## src/rtl/urv_iram_loader_if.sv

```systemverilog
// Host-link and IRAM port-B bundle for the urv program loader.
// master = loader side, slave = host link plus IRAM side.
interface urv_iram_loader_if;
    logic [7:0]  rx_data_i;
    logic        rx_valid_i;
    logic        rx_ready_o;
    logic [7:0]  tx_data_o;
    logic        tx_valid_o;
    logic        tx_ready_i;
    logic        enb_o;
    logic        web_o;
    logic [31:0] ab_o;
    logic [3:0]  bweb_o;
    logic [31:0] db_o;
    logic [31:0] qb_i;

    // Both links are valid/ready: a byte moves on a rising clk_i edge where
    // valid and ready are both high; the sender holds data stable until then.
    modport master (
        input  rx_data_i, rx_valid_i, tx_ready_i, qb_i,
        output rx_ready_o, tx_data_o, tx_valid_o,
        output enb_o, web_o, ab_o, bweb_o, db_o
    );
    modport slave (
        output rx_data_i, rx_valid_i, tx_ready_i, qb_i,
        input  rx_ready_o, tx_data_o, tx_valid_o,
        input  enb_o, web_o, ab_o, bweb_o, db_o
    );
endinterface

```

## src/rtl/urv_iram_loader.sv

```systemverilog
// Host-driven IRAM loader: byte commands A/W/R/G/H fill, read back and release the core.
// Optional URV_LOADER_CHECKSUM_EN adds a write-data byte sum returned by command 'S'.
module urv_iram_loader #(
    parameter int g_size      = 65536,
    parameter bit g_hold_core = 1'b1
) (
    input  logic                   clk_i,
    input  logic                   rst_i,
    urv_iram_loader_if.master      bus,
    output logic                   cpu_rst_o,
    output logic                   busy_o,
    output logic [2:0]             dbg_state
);
    typedef enum logic [2:0] {
        IDLE   = 3'd0,
        ARG    = 3'd1,
        WRITE  = 3'd2,
        RD_REQ = 3'd3,
        RD_CAP = 3'd4,
        TX     = 3'd5
    } state_t;

    localparam logic [7:0]  CMD_A = 8'h41;
    localparam logic [7:0]  CMD_W = 8'h57;
    localparam logic [7:0]  CMD_R = 8'h52;
    localparam logic [7:0]  CMD_G = 8'h47;
    localparam logic [7:0]  CMD_H = 8'h48;
    localparam logic [7:0]  RSP_OK  = 8'h4B;
    localparam logic [7:0]  RSP_BAD = 8'h3F;
    localparam logic [31:0] PTR_MASK = 32'(g_size - 1) & 32'hFFFF_FFFC;

    state_t      state;
    logic [7:0]  cmd;
    logic [1:0]  cnt;
    logic [31:0] word;
    logic [31:0] ptr;
    logic [31:0] tx_word;
    logic [1:0]  tx_cnt;
    logic [1:0]  tx_last;
    logic        rx_fire;
    logic        tx_fire;
`ifdef URV_LOADER_CHECKSUM_EN
    localparam logic [7:0] CMD_S = 8'h53;
    logic [7:0] sum;
`endif

    assign rx_fire   = bus.rx_valid_i & bus.rx_ready_o;
    assign tx_fire   = bus.tx_valid_o & bus.tx_ready_i;
    assign dbg_state = state;

    always_ff @(posedge clk_i) begin
        if (rst_i) begin
            state          <= IDLE;
            cmd            <= '0;
            cnt            <= '0;
            word           <= '0;
            ptr            <= '0;
            tx_word        <= '0;
            tx_cnt         <= '0;
            tx_last        <= '0;
            bus.rx_ready_o <= 1'b0;
            bus.tx_data_o  <= '0;
            bus.tx_valid_o <= 1'b0;
            bus.enb_o      <= 1'b0;
            bus.web_o      <= 1'b0;
            bus.ab_o       <= '0;
            bus.bweb_o     <= '0;
            bus.db_o       <= '0;
            cpu_rst_o      <= g_hold_core;
            busy_o         <= 1'b0;
`ifdef URV_LOADER_CHECKSUM_EN
            sum            <= '0;
`endif
        end else begin
            bus.enb_o  <= 1'b0;
            bus.web_o  <= 1'b0;
            bus.bweb_o <= '0;
            case (state)
                IDLE: begin
                    bus.rx_ready_o <= 1'b1;
                    busy_o         <= 1'b0;
                    if (rx_fire) begin
                        cmd    <= bus.rx_data_i;
                        busy_o <= 1'b1;
                        // Single-byte responses reuse the TX state with tx_last = 0.
                        tx_cnt  <= '0;
                        tx_last <= '0;
                        case (bus.rx_data_i)
                            CMD_A, CMD_W: begin
                                state <= ARG;
                                cnt   <= '0;
                            end
                            CMD_R: begin
                                state          <= RD_REQ;
                                bus.rx_ready_o <= 1'b0;
                                bus.enb_o      <= 1'b1;
                                bus.ab_o       <= ptr;
                            end
                            CMD_G, CMD_H: begin
                                cpu_rst_o      <= (bus.rx_data_i == CMD_H);
                                state          <= TX;
                                bus.rx_ready_o <= 1'b0;
                                bus.tx_data_o  <= RSP_OK;
                                bus.tx_valid_o <= 1'b1;
                            end
`ifdef URV_LOADER_CHECKSUM_EN
                            CMD_S: begin
                                state          <= TX;
                                bus.rx_ready_o <= 1'b0;
                                bus.tx_data_o  <= sum;
                                bus.tx_valid_o <= 1'b1;
                            end
`endif
                            default: begin
                                state          <= TX;
                                bus.rx_ready_o <= 1'b0;
                                bus.tx_data_o  <= RSP_BAD;
                                bus.tx_valid_o <= 1'b1;
                            end
                        endcase
                    end
                end
                ARG: begin
                    if (rx_fire) begin
                        word <= {word[23:0], bus.rx_data_i};
                        cnt  <= cnt + 2'd1;
                        if (cnt == 2'd3) begin
                            if (cmd == CMD_A) begin
                                ptr    <= {word[23:0], bus.rx_data_i} & PTR_MASK;
                                state  <= IDLE;
                                busy_o <= 1'b0;
`ifdef URV_LOADER_CHECKSUM_EN
                                sum    <= '0;
`endif
                            end else begin
                                state          <= WRITE;
                                bus.rx_ready_o <= 1'b0;
                                bus.enb_o      <= 1'b1;
                                bus.web_o      <= 1'b1;
                                bus.bweb_o     <= 4'hF;
                                bus.ab_o       <= ptr;
                                bus.db_o       <= {word[23:0], bus.rx_data_i};
`ifdef URV_LOADER_CHECKSUM_EN
                                sum <= sum + word[23:16] + word[15:8] + word[7:0]
                                       + bus.rx_data_i;
`endif
                            end
                        end
                    end
                end
                WRITE: begin
                    ptr            <= (ptr + 32'd4) & PTR_MASK;
                    state          <= IDLE;
                    bus.rx_ready_o <= 1'b1;
                    busy_o         <= 1'b0;
                end
                RD_REQ: state <= RD_CAP;
                RD_CAP: begin
                    tx_word        <= bus.qb_i;
                    bus.tx_data_o  <= bus.qb_i[31:24];
                    bus.tx_valid_o <= 1'b1;
                    tx_cnt         <= '0;
                    tx_last        <= 2'd3;
                    ptr            <= (ptr + 32'd4) & PTR_MASK;
                    state          <= TX;
                end
                TX: begin
                    if (tx_fire) begin
                        if (tx_cnt == tx_last) begin
                            bus.tx_valid_o <= 1'b0;
                            state          <= IDLE;
                            bus.rx_ready_o <= 1'b1;
                            busy_o         <= 1'b0;
                        end else begin
                            tx_cnt        <= tx_cnt + 2'd1;
                            bus.tx_data_o <= tx_word[23:16];
                            tx_word       <= {tx_word[23:0], 8'h00};
                        end
                    end
                end
                default: begin
                    state          <= IDLE;
                    bus.rx_ready_o <= 1'b0;
                    bus.tx_valid_o <= 1'b0;
                    busy_o         <= 1'b0;
                end
            endcase
        end
    end
endmodule
```

## src/flat_wrapper.sv

```systemverilog
// flat-port wrapper written by rule: the top's interface ports become plain ports
module urv_iram_loader_flat 
#(
    parameter int g_size      = 65536,
    parameter bit g_hold_core = 1'b1
)
  (clk_i, rst_i, cpu_rst_o, busy_o, dbg_state, bus_rx_data_i, bus_rx_valid_i, bus_tx_ready_i, bus_qb_i, bus_rx_ready_o, bus_tx_data_o, bus_tx_valid_o, bus_enb_o, bus_web_o, bus_ab_o, bus_bweb_o, bus_db_o);
  urv_iram_loader_if bus_i ();
  input  logic clk_i;
  input  logic rst_i;
  output logic cpu_rst_o;
  output logic busy_o;
  output logic [2:0] dbg_state;
  input wire logic [$bits(bus_i.rx_data_i)-1:0] bus_rx_data_i;
  input wire logic [$bits(bus_i.rx_valid_i)-1:0] bus_rx_valid_i;
  input wire logic [$bits(bus_i.tx_ready_i)-1:0] bus_tx_ready_i;
  input wire logic [$bits(bus_i.qb_i)-1:0] bus_qb_i;
  output wire logic [$bits(bus_i.rx_ready_o)-1:0] bus_rx_ready_o;
  output wire logic [$bits(bus_i.tx_data_o)-1:0] bus_tx_data_o;
  output wire logic [$bits(bus_i.tx_valid_o)-1:0] bus_tx_valid_o;
  output wire logic [$bits(bus_i.enb_o)-1:0] bus_enb_o;
  output wire logic [$bits(bus_i.web_o)-1:0] bus_web_o;
  output wire logic [$bits(bus_i.ab_o)-1:0] bus_ab_o;
  output wire logic [$bits(bus_i.bweb_o)-1:0] bus_bweb_o;
  output wire logic [$bits(bus_i.db_o)-1:0] bus_db_o;
  assign bus_i.rx_data_i = bus_rx_data_i;
  assign bus_i.rx_valid_i = bus_rx_valid_i;
  assign bus_i.tx_ready_i = bus_tx_ready_i;
  assign bus_i.qb_i = bus_qb_i;
  assign bus_rx_ready_o = bus_i.rx_ready_o;
  assign bus_tx_data_o = bus_i.tx_data_o;
  assign bus_tx_valid_o = bus_i.tx_valid_o;
  assign bus_enb_o = bus_i.enb_o;
  assign bus_web_o = bus_i.web_o;
  assign bus_ab_o = bus_i.ab_o;
  assign bus_bweb_o = bus_i.bweb_o;
  assign bus_db_o = bus_i.db_o;
  urv_iram_loader #(.g_size(g_size), .g_hold_core(g_hold_core)) u_core (.clk_i(clk_i), .rst_i(rst_i), .bus(bus_i), .cpu_rst_o(cpu_rst_o), .busy_o(busy_o), .dbg_state(dbg_state));
endmodule
```

## config.mk

```make
export PLATFORM = asap7
export DESIGN_NAME = urv_iram_loader_flat
export DESIGN_NICKNAME = d
export VERILOG_FILES = /design/src/rtl/urv_iram_loader_if.sv /design/src/rtl/urv_iram_loader.sv /design/src/flat_wrapper.sv
export SDC_FILE = /design/constraint.sdc
export NUM_CORES = 1
export LEC_CHECK = 0
export BUFFER_PORTS_ARGS = -buffer_cell BUFx2_ASAP7_75t_R
export CORE_ASPECT_RATIO = 0.75
export CORE_MARGIN = 2
export CORE_UTILIZATION = 55
export CORNER = TC
export CTS_BUF_LIST = BUFx8_ASAP7_75t_R
export DETAILED_ROUTE_END_ITERATION = 10
export GPL_TIMING_DRIVEN = 0
export PLACE_DENSITY = 0.88
export SLEW_MARGIN = 10
export SYNTH_ARGS = -nofsm -noshare
export SYNTH_HDL_FRONTEND = slang
export SYNTH_SLANG_ARGS = --single-unit
```

## constraint.sdc

```tcl
# times in ps, capacitances in fF
create_clock -name clk_i -period 385 [get_ports clk_i]
set_input_delay 38.5 -clock clk_i [delete_from_list [all_inputs] [get_ports clk_i]]
set_output_delay 38.5 -clock clk_i [all_outputs]
set_load 3 [all_outputs]
```

==> flow_summary.yaml, run 1 <==
global_route:
  grt_pass1_wl_um: 3490
  grt_usage_pct: 8.93
  overflow: 0
  grt_max_degree: 17
  grt_pass1_vias: 6606
detailed_routing:
  wl_m2_um: 887
  routed_wl_um: 2280
  wl_m4_um: 332
  wl_per_cell_um: 2.24
  drt-pass1-iter-count: 4
  wl_m3_um: 973
  drcViolationCount: 0
  routed_via_density: 7.44
  dr_total_vias: 7577
  drt_iter0_drc: 224
  ant_nets: 0
setup_path:
  worstSetupEndpointType: "flop"
  cp-start-kind: "flop"
  crit_arrival_ps: 403
  cp_max_fo: 5
  cp-startpoint: "u_core.ptr[5]"
  crit_family: "simple AND/OR/NAND/NOR gates"
  cp_num_cells: 6
  worst-path-buf-inv: 0
  cpMaxStageDelayCell: "DFFHQNx1"
  max_stage_delay_ps: 69
  r2r_start: "u_core.ptr[5]"
  cp_data_required_time_ps: 436
  worstPathCellList: "OR4x1, OR5x1, OR5x1, OR4x1, OAI21x1, AO32x2"
  reg2reg_depth: 6
  path_class: "flop to flop"
floorplanning:
  initial_core_util_pct: 56.3
  die_h_um: 15.6
  core_um2: 174
  rows: 42
  die_x_um: 19.4
  fp.dieArea_um2: 302
  io_pins: 129
synthesis:
  netlist_area_um2: 97.9
  ys_seq_area_share_pct: 41.4
  ys_ff_latch: 139
  yosysUniqueCellTypes: 33
  synth_warnings: 1
  syn_area_per_cell_um2: 0.126
  synth_ff_type: "DFFHQNx1"
  synthArstFlopShare_pct: 0
  syn_inst: 775
timing:
  relSlewSlack_pct: 76.3
  skew_ps: 7.35
  drv_slew: 0
  setup_tns_ps: 0
  worst-slew-pin-transition_ps: 76.0
  fmax_mhz: 2840
  setup_viol: 0
  period_minus_slack_ps: 353
  whs_ps: 4.77
  min_period_over_period_pct: 91.6
  finalHoldViolCount: 0
  rsz0062_at_grt: "false"
min_path:
  holdPathStages: 3
  min_from: "rst_i"
  hp-class: "primary input to flop"
power_and_ir_drop:
  intPower_uw: 931
  pwr-share-comb_pct: 35.6
  power_frac_seq_pct: 39.9
  p_sw_uw: 532
  swShare_pct: 36.4
  p_per_area_nw_per_um2: 12800
  clkPwrFrac_pct: 24.5
  ir_drop_mv: 6.03
  p_leak_uw: 0.109
final_layout:
  antenna_cells: 0
  fillCellCount: 888
  syn2layout_area_growth_pct: 16.6
  drive_gt1_share_pct: 41.2
  final_nets: 965
placed_design:
  dpl.hpwl_um: 1740
  gp_congestion: 0.619
  io_buffers: 110
clock_tree:
  cts_resized: 0
  clock_path_buffers: 2
  cts_buffers: 17
  postCtsSetupBuffers: 0
  root_buffer: "BUFx8"
  htree_levels: 4
  cts_tree: "done"
  cts_sinks: 139
  clkTransAtPathRegs_ps: 17
  hold_buffers: 0
  clock_latency_ps: 66
status:
  status: "finished, final reports clean"
flow_run:
  cap_violations: 0
-- state kept, by name, summed over array words and instances, names as in the netlist, 2 cells and up --
| signal | flops |
|---|---|
| u_core.cnt | 2 |
| u_core.bus.ab_o | 14 |
| u_core.ptr | 14 |
| u_core.tx_cnt | 2 |
| u_core.cmd | 8 |
| u_core.bus.db_o | 32 |
| u_core.word | 24 |
| u_core.dbg_state | 3 |
| u_core.tx_word | 24 |
| u_core.bus.tx_data_o | 8 |
-- worst min-delay path: cells and delay by family --
kind / cells / cell delay, ps
buffers and inverters: 1 / 17
AND/OR/NAND/NOR: 1 / 20
AO/OA/AOI/OAI: 1 / 9
-- synth_stat cells (all sizes together) (4+ instances only) --
| library cell | number | area, um^2 |
|---|---|---|
| OR5 | 4 | 0.467 |
| OA211 | 106 | 12.4 |
| NOR2 | 22 | 1.92 |
| DFFHQN | 139 | 40.5 |
| AO32 | 17 | 2.00 |
| AND3 | 17 | 1.49 |
| OR4 | 9 | 0.919 |
| AOI21 | 9 | 1.05 |
| OAI21 | 11 | 1.28 |
| AOI211 | 22 | 3.85 |
| OR2 | 20 | 1.75 |
| INV | 119 | 5.22 |
| OR3 | 16 | 1.40 |
| AND4 | 7 | 0.714 |
| BUF | 74 | 5.54 |
| AO21 | 40 | 3.50 |
| NAND2 | 88 | 7.70 |
| OA21 | 20 | 2.04 |
| AND2 | 19 | 1.66 |
| NAND3 | 4 | 0.642 |
-- final cells by class --
cell class | count | area (um^2) | share of cell area, %
inverters | 119 | 5.22 | 4.57
repair buffers | 110 | 8.02 | 7.03
clock buffers | 17 | 2.97 | 2.61
plain buffers | 74 | 5.54 | 4.85
well taps | 84 | 2.45 | 2.15
flip-flops and latches | 139 | 40.5 | 35.5
multi-input cells | 442 | 46.6 | 40.8
clock inverters | 15 | 2.03 | 1.78
tie cells | 18 | 0.787 | 0.690
-- per-stage QoR --
step	instances	total power, uW	utilization, %	cell area (um^2)	setup WS [ps]
global route	1018	1500	65.6	114	22.3
global placement	986	1110	62.8	109	35.3
CTS	1018	1460	65.6	114	35.0
floorplan	792	1020	-	98.7	47.2
finish	1018	1460	65.6	114	32.3
detailed placement	986	1110	62.8	109	33.1
-- power by group through the flow --
stage	Combinational, uW	Clock (uW)	Sequential [uW]
finish	521	358	584
global route	544	370	587
CTS	516	358	584
detailed placement	513	0	599
global placement	508	0	599
floorplan	431	0	593
-- kinds of logic after synthesis --
| family | synth area share [%] |
|---|---|
| flip-flops | 41.4 |
| AND/OR/NAND/NOR | 19.3 |
| other | 0.0447 |
| XOR/XNOR | 0.164 |
| AO/OA/AOI/OAI | 28.1 |
| buffers and inverters | 11.0 |
-- path summary, 6_finish.rpt --
check,endpoint,slack (ps)
setup / recovery,u_core.ptr[15],32
hold / removal,u_core.cnt[1],5
setup reg to reg,u_core.ptr[15],32
hold reg to reg,u_core.tx_word[14],58
-- placed cells by master (no fill, tap or decap), drive strengths merged, types with 11 or more instances in the layout --
cell and count:
NAND2 88, AOI211 22, OR3 16, BUF 201, AO21 40, NOR2 22, AND3 17, DFFHQN 139
OR2 20, TIELO 18, OA21 20, OAI21 11, AO32 17, OA211 106, INV 131, AND2 19
-- layer usage --
metal	global-route usage (%)	share of wire [%]	vias to the layer above
M1	-	-	2907
M2	22.4	39	3929
M3	15.3	43	632
M4	3.84	15	107
M5	2.31	3.6	2
M6	0	0.044	0
M7	0	0	-
(Power assumes the default switching activity.)
==> run 2: changes to the inputs <==
CORE_ASPECT_RATIO = 1.2   (was 0.75)
==> flow_summary.yaml, run 2 (synthesis gave the netlist of run 1 again) <==
timing:
  drv_slew: 0
  setup_tns_ps: 0
  fmax_mhz: 2840
  min_period_over_period_pct: 91.4
  relSlewSlack_pct: 74.4
  rsz0062_at_grt: "false"
  skew_ps: 4.54
  period_minus_slack_ps: 352
  setup_viol: 0
  worst-slew-pin-transition_ps: 81.8
  finalHoldViolCount: 0
setup_path:
  cp-endpoint: "u_core.bus.ab_o[11]"
  reg2reg_to: "u_core.bus.ab_o[11]"
  path_class: "flop to flop"
  max_stage_delay_ps: 49
  worstPathCellList: "BUFx3, NAND2x1, OR2x2, BUFx3, AO211x2, OA21x2, BUFx3, BUFx3, NAND2x1, OA211x2"
  reg2reg_depth: 10
  crit_top_cell: "BUFx3"
  cp_data_required_time_ps: 442
  cpMaxStageDelayCell: "DFFHQNx1"
  worstSetupEndpointType: "flop"
  cp-start-kind: "flop"
  cp-startpoint: "u_core.dbg_state[2]"
  cp_max_fo: 10
  r2r_start: "u_core.dbg_state[2]"
  crit_arrival_ps: 409
  ff2ff_setup_slack_ps: 33
clock_tree:
  cts_buffers: 17
  root_buffer: "BUFx8"
  clock_path_buffers: 2
  clkTransAtPathRegs_ps: 16
  cts_resized: 0
  clock_latency_ps: 64
  hold_buffers: 0
  htree_levels: 4
  cts_sinks: 139
  cts_tree: "done"
  postCtsSetupBuffers: 0
placed_design:
  io_buffers: 110
  dpl_cell_area_um2: 110
  dpl.hpwl_um: 1700
  gp_congestion: 0.596
global_route:
  grt_usage_pct: 8.82
  grt_pass1_wl_um: 3440
  grt_pass1_vias: 6805
  overflow: 0
  grt_max_degree: 17
final_layout:
  syn2layout_area_growth_pct: 16.3
  stdcell_area_um2: 114
  top_regs: "u_core.bus.db_o: 32 flops, u_core.tx_word: 24 flops, u_core.word: 24 flops"
  fillCellCount: 889
  final_nets: 965
  layout_commonest_cell: "BUFx2"
  top_register: "u_core.bus.db_o"
  final_cell_mix: "BUFx2 (178), DFFHQNx1 (139), INVx1 (119)"
  largest_reg_flops: 32
  antenna_cells: 0
  drive_gt1_share_pct: 41.0
detailed_routing:
  routed_wl_um: 2210
  drt_iter0_drc: 274
  wl_m4_um: 289
  drt-pass1-iter-count: 4
  routed_via_density: 7.22
  drcViolationCount: 0
  ant_nets: 0
  wl_m3_um: 1090
  wl_m2_um: 712
  wl_per_cell_um: 2.13
  dr_total_vias: 7493
power_and_ir_drop:
  p_per_area_nw_per_um2: 12600
  ir_drop_mv: 4.00
  p_leak_uw: 0.108
floorplanning:
  io_pins: 129
  initial_core_util_pct: 56.6
  fp.dieArea_um2: 301
  die_h_um: 18.6
  rows: 53
  die_x_um: 16.2
  core_um2: 173
min_path:
  hp-class: "primary input to flop"
  min_from: "rst_i"
status:
  status: "finished, final reports clean"
flow_run:
  cap_violations: 0
## run 2: per-stage QoR
step	setup WS (ps)	hold slack, ps	instances	util, %	power (uW)
floorplan	47.2	47.2	792	-	1020
global placement	36.1	57.2	1008	63.4	1110
detailed placement	35.5	57.3	1008	63.4	1110
CTS	35.5	5.70	1038	65.8	1440
global route	25.0	3.39	1038	65.8	1480
finish	33.1	6.31	1038	65.8	1440
## run 2: power breakdown
group | switching (uW) | internal (uW)
clock | 167 | 171
combinational | 298 | 219
sequential | 42.8 | 542
## run 2: area by class of cell
class	count	area, um^2	area share, %
multi-input cells	442	46.6	40.9
well taps	106	3.09	2.71
tie cells	18	0.787	0.692
clock buffers	18	3.15	2.77
repair buffers	110	8.02	7.04
plain buffers	74	5.54	4.87
inverters	119	5.22	4.58
clock inverters	12	0.933	0.820
flip-flops and latches	139	40.5	35.6
## run 2: routing by layer
| metal | GRT usage [%] | part of all wire, % |
|---|---|---|
| M2 | 17.6 | 32 |
| M3 | 18.5 | 49 |
| M4 | 3.76 | 13 |
| M5 | 3.07 | 5.2 |
| M6 | 0 | 0.045 |
| M7 | 0 | 0 |
## run 2: worst min-delay path by stage
stage / endpoint / slack [ps] / cells after the start
floorplan: u_core.ptr[7] / 47 / 2
global placement: u_core.tx_word[15] / 57 / 1
detailed placement: u_core.tx_word[14] / 57 / 1
CTS: u_core.cnt[1] / 6 / 3
global route: u_core.cnt[1] / 3 / 3
finish: u_core.cnt[1] / 6 / 3
## run 2: critical path, delay by kind of cell (launching register included)
family	cells	cell delay (ps)
buffers and inverters	4	119
AND/OR/NAND/NOR	3	68
flip-flops	1	49
AO/OA/AOI/OAI	3	104
==> run 3: changes to the inputs <==
CORE_UTILIZATION = 52   (was 55)
PLACE_DENSITY = 0.85   (was 0.88)
==> flow_summary.yaml, run 3 (synthesis gave the netlist of run 1 again) <==
timing:
  fmax_mhz: 2820
  setup_viol: 0
  skew_ps: 5.84
  relSlewSlack_pct: 74.8
  worst-slew-pin-transition_ps: 80.6
  rsz0062_at_grt: "false"
  min_period_over_period_pct: 92.2
  setup_tns_ps: 0
  period_minus_slack_ps: 355
  finalHoldViolCount: 0
  drv_slew: 0
floorplanning:
  io_pins: 129
  initial_core_util_pct: 52.9
  die_h_um: 19.0
  rows: 55
  core_um2: 185
  fp.dieArea_um2: 315
  die_x_um: 16.5
setup_path:
  cp_max_fo: 5
  path_class: "flop to flop"
  cp_data_required_time_ps: 437
  cp-startpoint: "u_core.ptr[5]"
  crit_family: "simple AND/OR/NAND/NOR gates"
  cpMaxStageDelayCell: "DFFHQNx1"
  worstSetupEndpointType: "flop"
  worst-path-buf-inv: 0
  max_stage_delay_ps: 68
  cp-start-kind: "flop"
  ff2ff_setup_slack_ps: 30
  crit_arrival_ps: 407
  reg2reg_to: "u_core.ptr[15]"
  worstPathCellList: "OR4x1, OR5x1, OR5x1, OR4x1, OAI21x1, AO32x2"
  r2r_start: "u_core.ptr[5]"
  reg2reg_depth: 6
detailed_routing:
  dr_total_vias: 7357
  wl_m2_um: 759
  routed_via_density: 7.05
  drt_iter0_drc: 167
  drcViolationCount: 0
  ant_nets: 0
  wl_per_cell_um: 2.11
  wl_m3_um: 1090
  routed_wl_um: 2210
  drt-pass1-iter-count: 4
  wl_m4_um: 254
clock_tree:
  clock_latency_ps: 66
  clkTransAtPathRegs_ps: 18
  root_buffer: "BUFx8"
  htree_levels: 4
  cts_sinks: 139
  cts_resized: 0
  postCtsSetupBuffers: 0
  cts_buffers: 17
  clock_path_buffers: 2
  cts_tree: "done"
  hold_buffers: 0
min_path:
  min_from: "rst_i"
  holdPathStages: 3
  hp-class: "primary input to flop"
  worstHoldEndpoint: "u_core.cnt[1]"
power_and_ir_drop:
  p_per_area_nw_per_um2: 12800
  ir_drop_mv: 4.23
  p_leak_uw: 0.109
final_layout:
  drive_gt1_share_pct: 41.2
  layout_commonest_cell: "BUFx2"
  antenna_cells: 0
  final_nets: 965
  final-seq-area_um2: 40.5
  syn2layout_area_growth_pct: 17.6
  fillCellCount: 997
  largest_reg_flops: 32
  postLayoutCoreUtil_pct: 62.1
  final_cell_mix: "BUFx2 (178), DFFHQNx1 (139), INVx1 (118)"
  stdcell_count: 1044
  top_regs: "u_core.bus.db_o: 32 flops, u_core.tx_word: 24 flops, u_core.word: 24 flops"
  top_register: "u_core.bus.db_o"
  multiInputGateArea_um2: 46.6
global_route:
  grt_pass1_wl_um: 3400
  grt_max_degree: 17
  grt_usage_pct: 8.40
  grt_pass1_vias: 6794
  overflow: 0
placed_design:
  post-place-cells: 1012
  io_buffers: 110
  dpl.hpwl_um: 1690
  gp_congestion: 0.590
status:
  status: "finished, final reports clean"
flow_run:
  cap_violations: 0
## run 3: power breakdown
| group | internal [uW] | total (uW) | switching [uW] | leakage, uW |
|---|---|---|---|---|
| Combinational | 219 | 516 | 297 | 0.0725 |
| Clock | 175 | 373 | 198 | 0.00611 |
| Sequential | 541 | 583 | 42.6 | 0.0306 |
## run 3: through the flow
stage	hold slack, ps	total power, uW	setup WS [ps]	instance area, um^2
after floorplan	47.2	1020	47.2	98.7
after global placement	57.0	1110	32.9	110
after CTS	3.95	1470	31.7	115
after detailed placement	56.8	1110	31.0	110
after global routing	2.01	1510	19.0	115
final	4.17	1470	30.1	115
## run 3: worst max path at each step
stage	to	cells past startpoint
3_5_place_dp	u_core.ptr[15]	6
2_1_floorplan	u_core.ptr[15]	7
4_1_cts	u_core.ptr[15]	6
5_1_grt	u_core.bus.ab_o[12]	10
6_report	u_core.ptr[15]	6
3_3_place_gp	u_core.ptr[15]	6
## run 3: tightest hold or removal path: cells and delay by family
| kind | cells | cell delay (ps) |
|---|---|---|
| AOI/OAI and AO/OA | 1 | 9 |
| and+or+nand+nor | 1 | 20 |
| buffers and inverters | 1 | 17 |
## run 3: area by class of cell
cell class	count	share of cell area (%)
multi-input cells	442	40.5
flip-flops and latches	139	35.2
repair buffers	110	6.97
plain buffers	74	4.81
inverters	119	4.53
well taps	110	2.79
clock buffers	17	2.58
clock inverters	15	1.96
tie cells	18	0.684
## run 3: layer usage
metal	GRT usage, %	vias up
M1	-	2907
M2	16.9	3842
M3	17.4	503
M4	3.71	101
M5	2.87	4
M6	0	0
M7	0	-
